### src/rtl/i2c_arb_pkg.sv
// Shared types and widths for the I2C master arbiter slice.
package i2c_arb_pkg;
  localparam int I2C_ADDR_W = 7;
  localparam int I2C_DATA_W = 16;
  localparam int N_REQ_MAX  = 8;
  localparam int IDX_W      = $clog2(N_REQ_MAX);

  typedef logic [IDX_W-1:0] idx_t;

  typedef enum logic [1:0] {
    IDLE   = 2'd0,
    LAUNCH = 2'd1,
    WAIT   = 2'd2,
    DONE   = 2'd3
  } state_t;

  // Round-robin successor, wrapping from n_req-1 back to 0.
  function automatic idx_t next_idx(input idx_t idx, input int n_req);
    return (int'(idx) == n_req - 1) ? '0 : idx + idx_t'(1);
  endfunction
endpackage

### src/rtl/i2c_master_arbiter_if.sv
// Requester-side and master-side signals of the arbiter; master modport is the arbiter's view.
interface i2c_master_arbiter_if #(parameter int N_REQ = 4);
  import i2c_arb_pkg::*;

  logic [N_REQ-1:0]            req;
  logic [N_REQ-1:0]            req_rnw;
  logic [I2C_ADDR_W*N_REQ-1:0] req_addr;
  logic [I2C_DATA_W*N_REQ-1:0] req_wdata;
  logic [N_REQ-1:0]            gnt;
  logic [N_REQ-1:0]            ack;
  logic [N_REQ-1:0]            err;
  logic [I2C_DATA_W-1:0]       rd_data;
  logic                        busy;

  logic                        mst_start_stb;
  logic                        mst_rnw;
  logic [I2C_ADDR_W-1:0]       mst_addr;
  logic [I2C_DATA_W-1:0]       mst_wdata;
  logic                        mst_done;
  logic [I2C_DATA_W-1:0]       mst_rd_data;
  logic                        mst_abort;

  modport master (
    input  req, req_rnw, req_addr, req_wdata, mst_done, mst_rd_data,
    output gnt, ack, err, rd_data, busy,
           mst_start_stb, mst_rnw, mst_addr, mst_wdata, mst_abort
  );

  modport slave (
    output req, req_rnw, req_addr, req_wdata, mst_done, mst_rd_data,
    input  gnt, ack, err, rd_data, busy,
           mst_start_stb, mst_rnw, mst_addr, mst_wdata, mst_abort
  );
endinterface

### src/rtl/rr_priority_picker.sv
// Combinational round-robin pick: first set req bit at or above ptr, wrapping to the lowest set bit.
module rr_priority_picker
  import i2c_arb_pkg::*;
#(
  parameter int N_REQ = 4
) (
  input  logic [N_REQ-1:0] req,
  input  idx_t             ptr,
  output idx_t             idx,
  output logic             vld
);
  idx_t lo_idx;
  idx_t hi_idx;
  logic hi_vld;

  always_comb begin
    lo_idx = '0;
    hi_idx = '0;
    hi_vld = 1'b0;
    vld    = 1'b0;
    // Descending scan so the lowest qualifying index is the one left standing.
    for (int i = N_REQ - 1; i >= 0; i--) begin
      if (req[i]) begin
        lo_idx = idx_t'(i);
        vld    = 1'b1;
      end
      if (req[i] && (idx_t'(i) >= ptr)) begin
        hi_idx = idx_t'(i);
        hi_vld = 1'b1;
      end
    end
    idx = hi_vld ? hi_idx : lo_idx;
  end
endmodule

### src/rtl/i2c_master_arbiter.sv
// Round-robin share of one I2C master; grant/strobe 1 cycle after req, ack 1 cycle after mst_done, req held as a level until ack/err.
// Define I2C_ARB_TIMEOUT_EN to abort a WAIT that exceeds TIMEOUT_CYC cycles (err + mst_abort instead of ack).
module i2c_master_arbiter
  import i2c_arb_pkg::*;
#(
  parameter int N_REQ       = 4,
  parameter int TIMEOUT_CYC = 4096
) (
  input logic                  clk,
  input logic                  rst,
  i2c_master_arbiter_if.master bus
);
  if (N_REQ < 2 || N_REQ > N_REQ_MAX || TIMEOUT_CYC < 2) begin : g_param_check
    $error("i2c_master_arbiter: illegal N_REQ or TIMEOUT_CYC");
  end

  state_t                state_q, state_d;
  idx_t                  ptr_q, ptr_d;
  idx_t                  idx_q, idx_d;
  logic [N_REQ-1:0]      gnt_q, gnt_d;
  logic [N_REQ-1:0]      ack_q, ack_d;
  logic [I2C_DATA_W-1:0] rd_q, rd_d;
  logic                  busy_q, busy_d;
  logic                  stb_q, stb_d;
  logic                  rnw_q, rnw_d;
  logic [I2C_ADDR_W-1:0] addr_q, addr_d;
  logic [I2C_DATA_W-1:0] wdata_q, wdata_d;

  idx_t                  pick_idx;
  logic                  pick_vld;
  logic                  sel_rnw;
  logic [I2C_ADDR_W-1:0] sel_addr;
  logic [I2C_DATA_W-1:0] sel_wdata;
  logic [N_REQ-1:0]      sel_onehot;

`ifdef I2C_ARB_TIMEOUT_EN
  localparam int CNT_W = ($clog2(TIMEOUT_CYC) > 12) ? $clog2(TIMEOUT_CYC) : 12;
  logic [CNT_W-1:0] cnt_q, cnt_d;
  logic [N_REQ-1:0] err_q, err_d;
  logic             abort_q, abort_d;
`endif

  rr_priority_picker #(.N_REQ(N_REQ)) u_pick (
    .req (bus.req),
    .ptr (ptr_q),
    .idx (pick_idx),
    .vld (pick_vld)
  );

  always_comb begin
    sel_rnw    = 1'b0;
    sel_addr   = '0;
    sel_wdata  = '0;
    sel_onehot = '0;
    for (int i = 0; i < N_REQ; i++) begin
      if (idx_t'(i) == pick_idx) begin
        sel_rnw       = bus.req_rnw[i];
        sel_addr      = bus.req_addr[i*I2C_ADDR_W +: I2C_ADDR_W];
        sel_wdata     = bus.req_wdata[i*I2C_DATA_W +: I2C_DATA_W];
        sel_onehot[i] = 1'b1;
      end
    end
  end

  always_comb begin
    state_d = state_q;
    ptr_d   = ptr_q;
    idx_d   = idx_q;
    gnt_d   = gnt_q;
    ack_d   = '0;
    rd_d    = rd_q;
    stb_d   = 1'b0;
    rnw_d   = rnw_q;
    addr_d  = addr_q;
    wdata_d = wdata_q;
`ifdef I2C_ARB_TIMEOUT_EN
    cnt_d   = cnt_q;
    err_d   = '0;
    abort_d = 1'b0;
`endif
    case (state_q)
      IDLE: begin
        if (pick_vld) begin
          idx_d   = pick_idx;
          gnt_d   = sel_onehot;
          rnw_d   = sel_rnw;
          addr_d  = sel_addr;
          wdata_d = sel_wdata;
          stb_d   = 1'b1;
          state_d = LAUNCH;
        end
      end
      LAUNCH: begin
        state_d = WAIT;
`ifdef I2C_ARB_TIMEOUT_EN
        cnt_d   = '0;
`endif
      end
      WAIT: begin
        // A completion in the timeout cycle still counts as a normal finish.
        if (bus.mst_done) begin
          state_d = DONE;
          ack_d   = gnt_q;
          if (rnw_q) rd_d = bus.mst_rd_data;
        end
`ifdef I2C_ARB_TIMEOUT_EN
        else if (cnt_q == CNT_W'(TIMEOUT_CYC - 1)) begin
          state_d = DONE;
          err_d   = gnt_q;
          abort_d = 1'b1;
        end else begin
          cnt_d = cnt_q + CNT_W'(1);
        end
`endif
      end
      DONE: begin
        state_d = IDLE;
        gnt_d   = '0;
        ptr_d   = next_idx(idx_q, N_REQ);
      end
      default: state_d = IDLE;
    endcase
    busy_d = (state_d != IDLE);
  end

  always_ff @(posedge clk) begin
    if (!rst) begin
      state_q <= IDLE;
      ptr_q   <= '0;
      idx_q   <= '0;
      gnt_q   <= '0;
      ack_q   <= '0;
      rd_q    <= '0;
      busy_q  <= 1'b0;
      stb_q   <= 1'b0;
      rnw_q   <= 1'b0;
      addr_q  <= '0;
      wdata_q <= '0;
`ifdef I2C_ARB_TIMEOUT_EN
      cnt_q   <= '0;
      err_q   <= '0;
      abort_q <= 1'b0;
`endif
    end else begin
      state_q <= state_d;
      ptr_q   <= ptr_d;
      idx_q   <= idx_d;
      gnt_q   <= gnt_d;
      ack_q   <= ack_d;
      rd_q    <= rd_d;
      busy_q  <= busy_d;
      stb_q   <= stb_d;
      rnw_q   <= rnw_d;
      addr_q  <= addr_d;
      wdata_q <= wdata_d;
`ifdef I2C_ARB_TIMEOUT_EN
      cnt_q   <= cnt_d;
      err_q   <= err_d;
      abort_q <= abort_d;
`endif
    end
  end

  assign bus.gnt           = gnt_q;
  assign bus.ack           = ack_q;
  assign bus.rd_data       = rd_q;
  assign bus.busy          = busy_q;
  assign bus.mst_start_stb = stb_q;
  assign bus.mst_rnw       = rnw_q;
  assign bus.mst_addr      = addr_q;
  assign bus.mst_wdata     = wdata_q;
`ifdef I2C_ARB_TIMEOUT_EN
  assign bus.err           = err_q;
  assign bus.mst_abort     = abort_q;
`else
  assign bus.err           = '0;
  assign bus.mst_abort     = 1'b0;
`endif
endmodule

### src/flat_wrapper.sv
// flat-port wrapper written by rule: the top's interface ports become plain ports
module i2c_master_arbiter_flat import i2c_arb_pkg::*;
#(
  parameter int N_REQ       = 4,
  parameter int TIMEOUT_CYC = 4096
)
  (clk, rst, bus_req, bus_req_rnw, bus_req_addr, bus_req_wdata, bus_mst_done, bus_mst_rd_data, bus_gnt, bus_ack, bus_err, bus_rd_data, bus_busy, bus_mst_start_stb, bus_mst_rnw, bus_mst_addr, bus_mst_wdata, bus_mst_abort);
  i2c_master_arbiter_if #(.N_REQ(N_REQ)) bus_i ();
  input logic clk;
  input logic rst;
  input wire logic [$bits(bus_i.req)-1:0] bus_req;
  input wire logic [$bits(bus_i.req_rnw)-1:0] bus_req_rnw;
  input wire logic [$bits(bus_i.req_addr)-1:0] bus_req_addr;
  input wire logic [$bits(bus_i.req_wdata)-1:0] bus_req_wdata;
  input wire logic [$bits(bus_i.mst_done)-1:0] bus_mst_done;
  input wire logic [$bits(bus_i.mst_rd_data)-1:0] bus_mst_rd_data;
  output wire logic [$bits(bus_i.gnt)-1:0] bus_gnt;
  output wire logic [$bits(bus_i.ack)-1:0] bus_ack;
  output wire logic [$bits(bus_i.err)-1:0] bus_err;
  output wire logic [$bits(bus_i.rd_data)-1:0] bus_rd_data;
  output wire logic [$bits(bus_i.busy)-1:0] bus_busy;
  output wire logic [$bits(bus_i.mst_start_stb)-1:0] bus_mst_start_stb;
  output wire logic [$bits(bus_i.mst_rnw)-1:0] bus_mst_rnw;
  output wire logic [$bits(bus_i.mst_addr)-1:0] bus_mst_addr;
  output wire logic [$bits(bus_i.mst_wdata)-1:0] bus_mst_wdata;
  output wire logic [$bits(bus_i.mst_abort)-1:0] bus_mst_abort;
  assign bus_i.req = bus_req;
  assign bus_i.req_rnw = bus_req_rnw;
  assign bus_i.req_addr = bus_req_addr;
  assign bus_i.req_wdata = bus_req_wdata;
  assign bus_i.mst_done = bus_mst_done;
  assign bus_i.mst_rd_data = bus_mst_rd_data;
  assign bus_gnt = bus_i.gnt;
  assign bus_ack = bus_i.ack;
  assign bus_err = bus_i.err;
  assign bus_rd_data = bus_i.rd_data;
  assign bus_busy = bus_i.busy;
  assign bus_mst_start_stb = bus_i.mst_start_stb;
  assign bus_mst_rnw = bus_i.mst_rnw;
  assign bus_mst_addr = bus_i.mst_addr;
  assign bus_mst_wdata = bus_i.mst_wdata;
  assign bus_mst_abort = bus_i.mst_abort;
  i2c_master_arbiter #(.N_REQ(N_REQ), .TIMEOUT_CYC(TIMEOUT_CYC)) u_core (.clk(clk), .rst(rst), .bus(bus_i));
endmodule
### config.mk
export PLATFORM = ihp-sg13g2
export DESIGN_NAME = i2c_master_arbiter_flat
export DESIGN_NICKNAME = d
export VERILOG_FILES = /design/src/rtl/i2c_arb_pkg.sv /design/src/rtl/i2c_master_arbiter_if.sv /design/src/rtl/rr_priority_picker.sv /design/src/rtl/i2c_master_arbiter.sv /design/src/flat_wrapper.sv
export SDC_FILE = /design/constraint.sdc
export NUM_CORES = 1
export LEC_CHECK = 0
export BUFFER_PORTS_ARGS = -buffer_cell sg13g2_buf_2
export CORE_MARGIN = 20
export CORE_UTILIZATION = 45
export DETAILED_ROUTE_END_ITERATION = 12
export PLACE_DENSITY_LB_ADDON = 0.15
export SYNTH_ARGS = -nofsm -noshare
export SYNTH_HDL_FRONTEND = slang
export SYNTH_SLANG_ARGS = --single-unit
### constraint.sdc
create_clock -name clk -period 2.5 [get_ports clk]
set_input_delay 0.375 -clock clk [delete_from_list [all_inputs] [get_ports clk]]
set_output_delay 0.375 -clock clk [all_outputs]
set_load 0.1 [all_outputs]
==> results.toml, run 1 <==
[pwr]
intPower_mw = 1.974
power.switching_mw = 1.242
p_per_cell_area_nw_per_um2 = 392.7
p_leak_nw = 368.0
vdd_drop_max_mv = 4.312
p_clk_share_pct = 10.1
power.share.sequential_pct = 47.4
sw_frac_of_total_pct = 38.61
comb_power_share_pct = 42.5

[detailed_routing]
drtPass1Iterations = 4
totalWireLength_um = 15910
detail_route.vias_per_cell = 5.458
route.antenna.remaining_nets = 0
via_count = 3231
drt_first_iter_violations = 106
drt-wirelength-per-cell_um = 26.87
drc = 0

[timing]
crit_path_time_final_ps = 1829
setup_repair_after_global_routing_missed_its_margin = "false"
setup_tns_ps = 0
report.final.setup_viol = 0
maxSlewViolCount = 0
worst_slack_ps = 670.9
hold_viol = 0
fmax_mhz = 546.7
finalClockSkew_ps = 8.782
post-route-period-util_pct = 73.16
max_slew.worst_pin.slew_ps = 666.2
timing.slew.headroom_pct = 73.43
drv_fanout = 0

[final_layout]
final_core_util_pct = 60.92
filler_cell_count = 756
area.growth.synth_to_final_pct = 29.12
design.final.nets = 713
n_antenna_cell = 0
drive_above_1_share_pct = 33.28
final_cells = 592

[floorplanning]
num_tap_cells = 0
fp.dieArea_um2 = 25190
die_height_um = 158.7
top_level_ports = 174
rows = 30
start_util_pct = 47.18
die_w_um = 158.7
design.core.area_um2 = 13440

[synth]
yosysSeqAreaShare_pct = 43.25
post_synth_inst_count = 351
synth.cell_area_um2 = 6343
synth_area_per_cell_um2 = 18.07
synth.top_cell.area_share_pct = 43.25
synth.area.top_cells = "dfrbpq_1 43%, mux2_1 12%, o21ai_1 7.4%"
yosys_register_bits = 56
post-synth-top-area-cell = "dfrbpq_1"
yosys_warnings = 1
yosysUniqueCellTypes = 30

[min_path]
timing.hold.worst.start = "u_core.bus.gnt[3]"
hold-path-cell-count = 1
hold_path.class = "register to register"
timing.hold.worst_endpoint = "u_core.bus.ack[3]"

[setup_path]
cpMaxStageDelayCell = "a221oi_1"
timing.setup.critical_path_class = "register to register"
critPathCaptureType = "register"
critical_path.most_common_cell = "buf_1"
ff2ff_setup_slack_ps = 670
reg2reg_depth = 6
cp-start-kind = "register"
crit_path_cell_trace = "buf_1 > o21ai_1 > a221oi_1 > buf_1 > mux2_1 > a21oi_1"
critPathRequiredTime_ps = 2610
timing.critical_path.fanout_max = 8
critical_path.reg2reg.endpoint = "u_core.bus.mst_wdata[10]"
timing.critical_path.arrival_ps = 1940
worstReg2RegStart = "u_core.ptr_q[1]"
critPathMaxStageDelay_ps = 550

[clocking]
post-cts-setup-buffer-count = 0
clock_tree.htree_level_count = 3
clk_buf_depth = 2
post_cts_hold_buffer_count = 0
clock_sink_count = 56
clock_tree.root_cell = "buf_4"
cts_made_buffers = 9
cts.reportedPaths.clkPinSlew_ps = 50
cts_repair_resize_count = 0
tritoncts_clock_tree = "built"
worst_skew_pair.late_latency_ps = 240

[outcome]
run_status = "finished clean"

[run]
max_cap_viol_count = 0

[grt]
initial_antenna_violation_count = 0
overflow = 0
gr_usage_total_pct = 8.465
grt_pass1_wl_um = 23960
grt_max_degree = 9
grt_pass1_vias = 3402

[place]
dp.cells = 583
io_buffers = 168
place_congestion = 0.5686
dpl.hpwl_um = 13410
dpl_worst_slack_ps = 571.7
synthesized netlist by cell type:
library cell,number
and3_1,6
dfrbpq_1,56
inv_1,7
nand3b_1,26
nand2_1,3
a221oi_1,26
nor2b_1,9
o21ai_1,52
tielo,1
nor4_2,1
a21o_1,1
a21oi_2,16
nor2_1,7
buf_16,3
mux2_1,42
a21oi_1,19
nand2_2,1
buf_2,8
or2_1,1
nor3_2,1
or3_1,1
buf_8,7
tiehi,1
buf_4,4
nand2b_1,2
and2_1,25
nor3_1,4
buf_1,18
a21o_2,1
xor2_1,2
how the worst max path moves through the flow:
stage / start / end / slack [ps] / cells after the start
floorplan: bus_req[0] / u_core.bus.mst_addr[4] / 1260 / 8
global placement: bus_req[0] / u_core.bus.mst_addr[5] / 680 / 8
detailed placement: bus_req[0] / u_core.bus.mst_wdata[2] / 570 / 8
CTS: u_core.ptr_q[1] / u_core.bus.mst_wdata[10] / 700 / 6
global route: u_core.ptr_q[1] / u_core.bus.mst_wdata[0] / 560 / 6
finish: u_core.ptr_q[1] / u_core.bus.mst_wdata[10] / 670 / 6
power groups by stage:
| stage | clock network [mW] | logic (mW) | registers, mW |
|---|---|---|---|
| after CTS | 0.339 | 1.38 | 1.53 |
| after global routing | 0.365 | 1.46 | 1.54 |
| after detailed placement | 0 | 1.38 | 1.54 |
| after floorplan | 0 | 0.566 | 2.07 |
| after global placement | 0 | 1.37 | 1.54 |
| final | 0.324 | 1.37 | 1.52 |
per-layer routing:
metal,up-vias,track usage (%),wire (um)
Metal5,-,0,0
Metal4,0,0.1429,225
Metal3,48,12.12,6558
Metal2,1438,22.94,9121
Metal1,1745,-,-
state kept, by name, indices dropped and copies added, names as in the netlist:
| register | cells |
|---|---|
| u_core.bus.mst_wdata | 16 |
| u_core.bus.ack | 4 |
| u_core.bus.mst_rnw | 1 |
| u_core.bus.mst_addr | 7 |
| u_core.bus.mst_start_stb | 1 |
| u_core.bus.busy | 1 |
| u_core.ptr_q | 2 |
| u_core.state_q | 2 |
| u_core.idx_q | 2 |
| u_core.bus.rd_data | 16 |
| u_core.bus.gnt | 4 |
cell usage in the layout (no fill, tap or decap), types with 5 or more instances in the layout:
cell	count
nor2_1	7
buf_1	45
a21oi_2	16
inv_1	7
o21ai_1	52
tielo	5
and3_1	6
mux2_1	42
dfrbpq_1	56
nand3b_1	26
a21oi_1	19
tiehi	56
nor2b_1	9
a221oi_1	26
buf_4	9
and2_1	25
buf_2	168
final cells by class:
class | count | area [um2] | share of cell area, %
Multi-Input combinational cell | 246 | 2985 | 36.44
Sequential cell | 56 | 2743 | 33.50
Timing Repair Buffer | 213 | 1851 | 22.60
Tie cell | 61 | 442.7 | 5.405
Clock buffer | 9 | 130.6 | 1.595
Inverter | 7 | 38.10 | 0.4652
critical path: cells and delay by family, from the launching register on:
kind / cells / cell delay [ps]
muxes: 1 / 220
AOI/OAI and AO/OA: 3 / 720
buffers and inverters: 2 / 510
DFF: 1 / 260
kinds of logic (layout without fill, tap and decap cells):
family                    Yosys count  count (layout)  synth area share, %
AOI/OAI and AO/OA                 115             115                20.19
xor gates and xnor gates            2               2               0.4577
buffers and inverters              47             229                9.468
DFF                                56              56                43.25
muxes                              42              42                12.01
other                               2              61               0.2288
and+or+nand+nor                    87              87                14.39
metrics by stage:
| stage | hold slack (ps) | cell area [um2] | power [mW] |
|---|---|---|---|
| floorplan | 293.2 | 6771 | 2.639 |
| detailed placement | 282.7 | 8060 | 2.922 |
| CTS | 294.5 | 8190 | 3.246 |
| global placement | 284.8 | 8060 | 2.902 |
| finish | 290.6 | 8190 | 3.216 |
| global route | 288.3 | 8190 | 3.363 |
(Power assumes the default switching activity.)
==> run 2, diff against run 1 <==
clock period = 1.5 ns   (was 2.5 ns; I/O delays follow)
==> run 2 against run 1 <==
  * Die area stayed put
  * Worst setup slack lost 520 ps
  * Register-to-register slack worse by 520 ps
  * Combinational power up 77%
  * Global-route usage fell by 0.14 points
  * Clock power grew 64%
  * Critical path depth grew 3
  * Sequential power grew 67%
  * Non-clock buffer count is 7 higher
  * Final cell count grew 1.2%
  * Worst hold slack worse by 77 ps
  * Critical path type unchanged
==> results.toml, run 2 (synthesis gave the netlist of run 1 again) <==
[clocking]
post_cts_hold_buffer_count = 0
clk_buf_depth = 2
worst_skew_pair.late_latency_ps = 240
clock_tree.root_cell = "buf_4"
cts.reportedPaths.clkPinSlew_ps = 50
clock_tree.htree_level_count = 3
clock_sink_count = 56
tritoncts_clock_tree = "built"
cts_made_buffers = 9
post-cts-setup-buffer-count = 0
cts_repair_resize_count = 0

[timing]
maxSlewViolCount = 0
report.final.setup_viol = 0
finalClockSkew_ps = 6.579
setup_tns_ps = 0
fmax_mhz = 740.6
hold_viol = 0
crit_path_time_final_ps = 1350
post-route-period-util_pct = 90.02
final.hold.worst_slack_ps = 213.8
max_slew.worst_pin.slew_ps = 254.0
setup_repair_after_global_routing_missed_its_margin = "false"
drv_fanout = 0
timing.slew.headroom_pct = 89.87

[floorplanning]
die_w_um = 158.7
rows = 30
start_util_pct = 47.18
fp.dieArea_um2 = 25190
design.core.area_um2 = 13440
die_height_um = 158.7
num_tap_cells = 0
top_level_ports = 174

[final_layout]
design.final.nets = 720
area.growth.synth_to_final_pct = 31.52
drive_above_1_share_pct = 35.06
filler_cell_count = 749
multi_input_comb_area_um2 = 2985
postLayoutCellArea_um2 = 8343
final_cells = 599
layout.cells.most_common_list = "175 x buf_2, 56 x dfrbpq_1, 56 x tiehi, 52 x o21ai_1, 42 x mux2_1"
n_antenna_cell = 0
leading_cell_type_in_the_layout_fill_and_taps_excluded = "buf_2"
regArea_um2 = 2743

[pwr]
intPower_mw = 3.417
sw_frac_of_total_pct = 37.84
p_per_cell_area_nw_per_um2 = 659.0
p_leak_nw = 362.2
p_clk_share_pct = 9.7
power.switching_mw = 2.080
total_power_mw = 5.497
vdd_drop_max_mv = 7.994
comb_power_share_pct = 44.1
power.share.sequential_pct = 46.2

[outcome]
run_status = "finished clean"

[setup_path]
critPathRequiredTime_ps = 1620
ff2ff_setup_slack_ps = 150
worstReg2RegStart = "u_core.ptr_q[1]"
critical_path.reg2reg.endpoint = "u_core.bus.mst_wdata[0]"
timing.critical_path.fanout_max = 8
timing.critical_path.to = "u_core.bus.mst_wdata[0]"
reg2reg_depth = 9
startpoint = "u_core.ptr_q[1]"
timing.critical_path.arrival_ps = 1470
timing.setup.critical_path_class = "register to register"
critPathCaptureType = "register"
cp-start-kind = "register"

[grt]
grt_pass1_vias = 3402
grt_max_degree = 9
gr_usage_total_pct = 8.329
overflow = 0
initial_antenna_violation_count = 0
grt_pass1_wl_um = 23730

[min_path]
timing.hold.worst.start = "rst"
hold_path.class = "input port to register"

[detailed_routing]
dr_wl_metal4_um = 293
via_count = 3230
totalWireLength_um = 15720
drc = 0
detail_route.vias_per_cell = 5.392
drtPass1Iterations = 5
length_of_routed_wiring_on_metal2_um = 9054
route.antenna.remaining_nets = 0
dr_wl_metal3_um = 6375
drt_first_iter_violations = 185
drt-wirelength-per-cell_um = 26.25

[place]
io_buffers = 168
dpl.hpwl_um = 13360
dp.cells = 590
cell_area_after_placement_um2 = 8212
place_congestion = 0.5753

[run]
max_cap_viol_count = 0
==> run 2: changes by cell type in the layout (fill, tap and decap cells not counted), sizes merged <==
cell / previous run / this run
buf: 222 / 229
==> run 2: critical path, cell delays in order (launching register included) <==
cell and delay, ps:
dfrbpq_1 260, buf_1 120, nand2_2 40, a221oi_1 140, buf_2 150, buf_1 100, buf_1 150, nand3b_1 110
mux2_1 110, a21oi_2 60
==> run 2: cell type report <==
type	instances	share of cell area, %
inverters	7	0.4567
clock buffers	9	1.566
multi-input cells	246	35.78
flip-flops and latches	56	32.88
tie cells	61	5.307
repair buffers	220	24.01
==> run 2: worst min-delay path by stage <==
stage          cells past startpoint  slack [ps]                  endpoint
4_1_cts                            3         200  u_core.bus.mst_wdata[13]
5_1_grt                            3         200  u_core.bus.mst_wdata[13]
3_3_place_gp                       1         280         u_core.bus.ack[1]
6_report                           3         210  u_core.bus.mst_wdata[13]
3_5_place_dp                       1         280         u_core.bus.ack[0]
2_1_floorplan                      2         290           u_core.idx_q[1]
==> run 2: per-stage QoR <==
step                utilization (%)  worst slack (ps)
floorplan                         -             275.6
global placement              61.08             192.9
detailed placement            61.08             157.9
CTS                           62.05             153.9
global route                  62.05             50.04
finish                        62.05             149.7
==> run 2: layer usage <==
| layer | vias to the layer above | global-route usage [%] | part of all wire, % |
|---|---|---|---|
| Metal5 | - | 0 | 0 |
| Metal4 | 0 | 0.01786 | 1.9 |
| Metal1 | 1752 | - | - |
| Metal3 | 49 | 12.10 | 41 |
| Metal2 | 1429 | 22.45 | 58 |
==> run 2: power by group through the flow <==
stage / clock network (mW) / registers, mW / logic, mW
floorplan: 0 / 3.45 / 0.943
global placement: 0 / 2.57 / 2.41
detailed placement: 0 / 2.57 / 2.43
CTS: 0.561 / 2.54 / 2.44
global route: 0.606 / 2.56 / 2.57
finish: 0.531 / 2.54 / 2.43
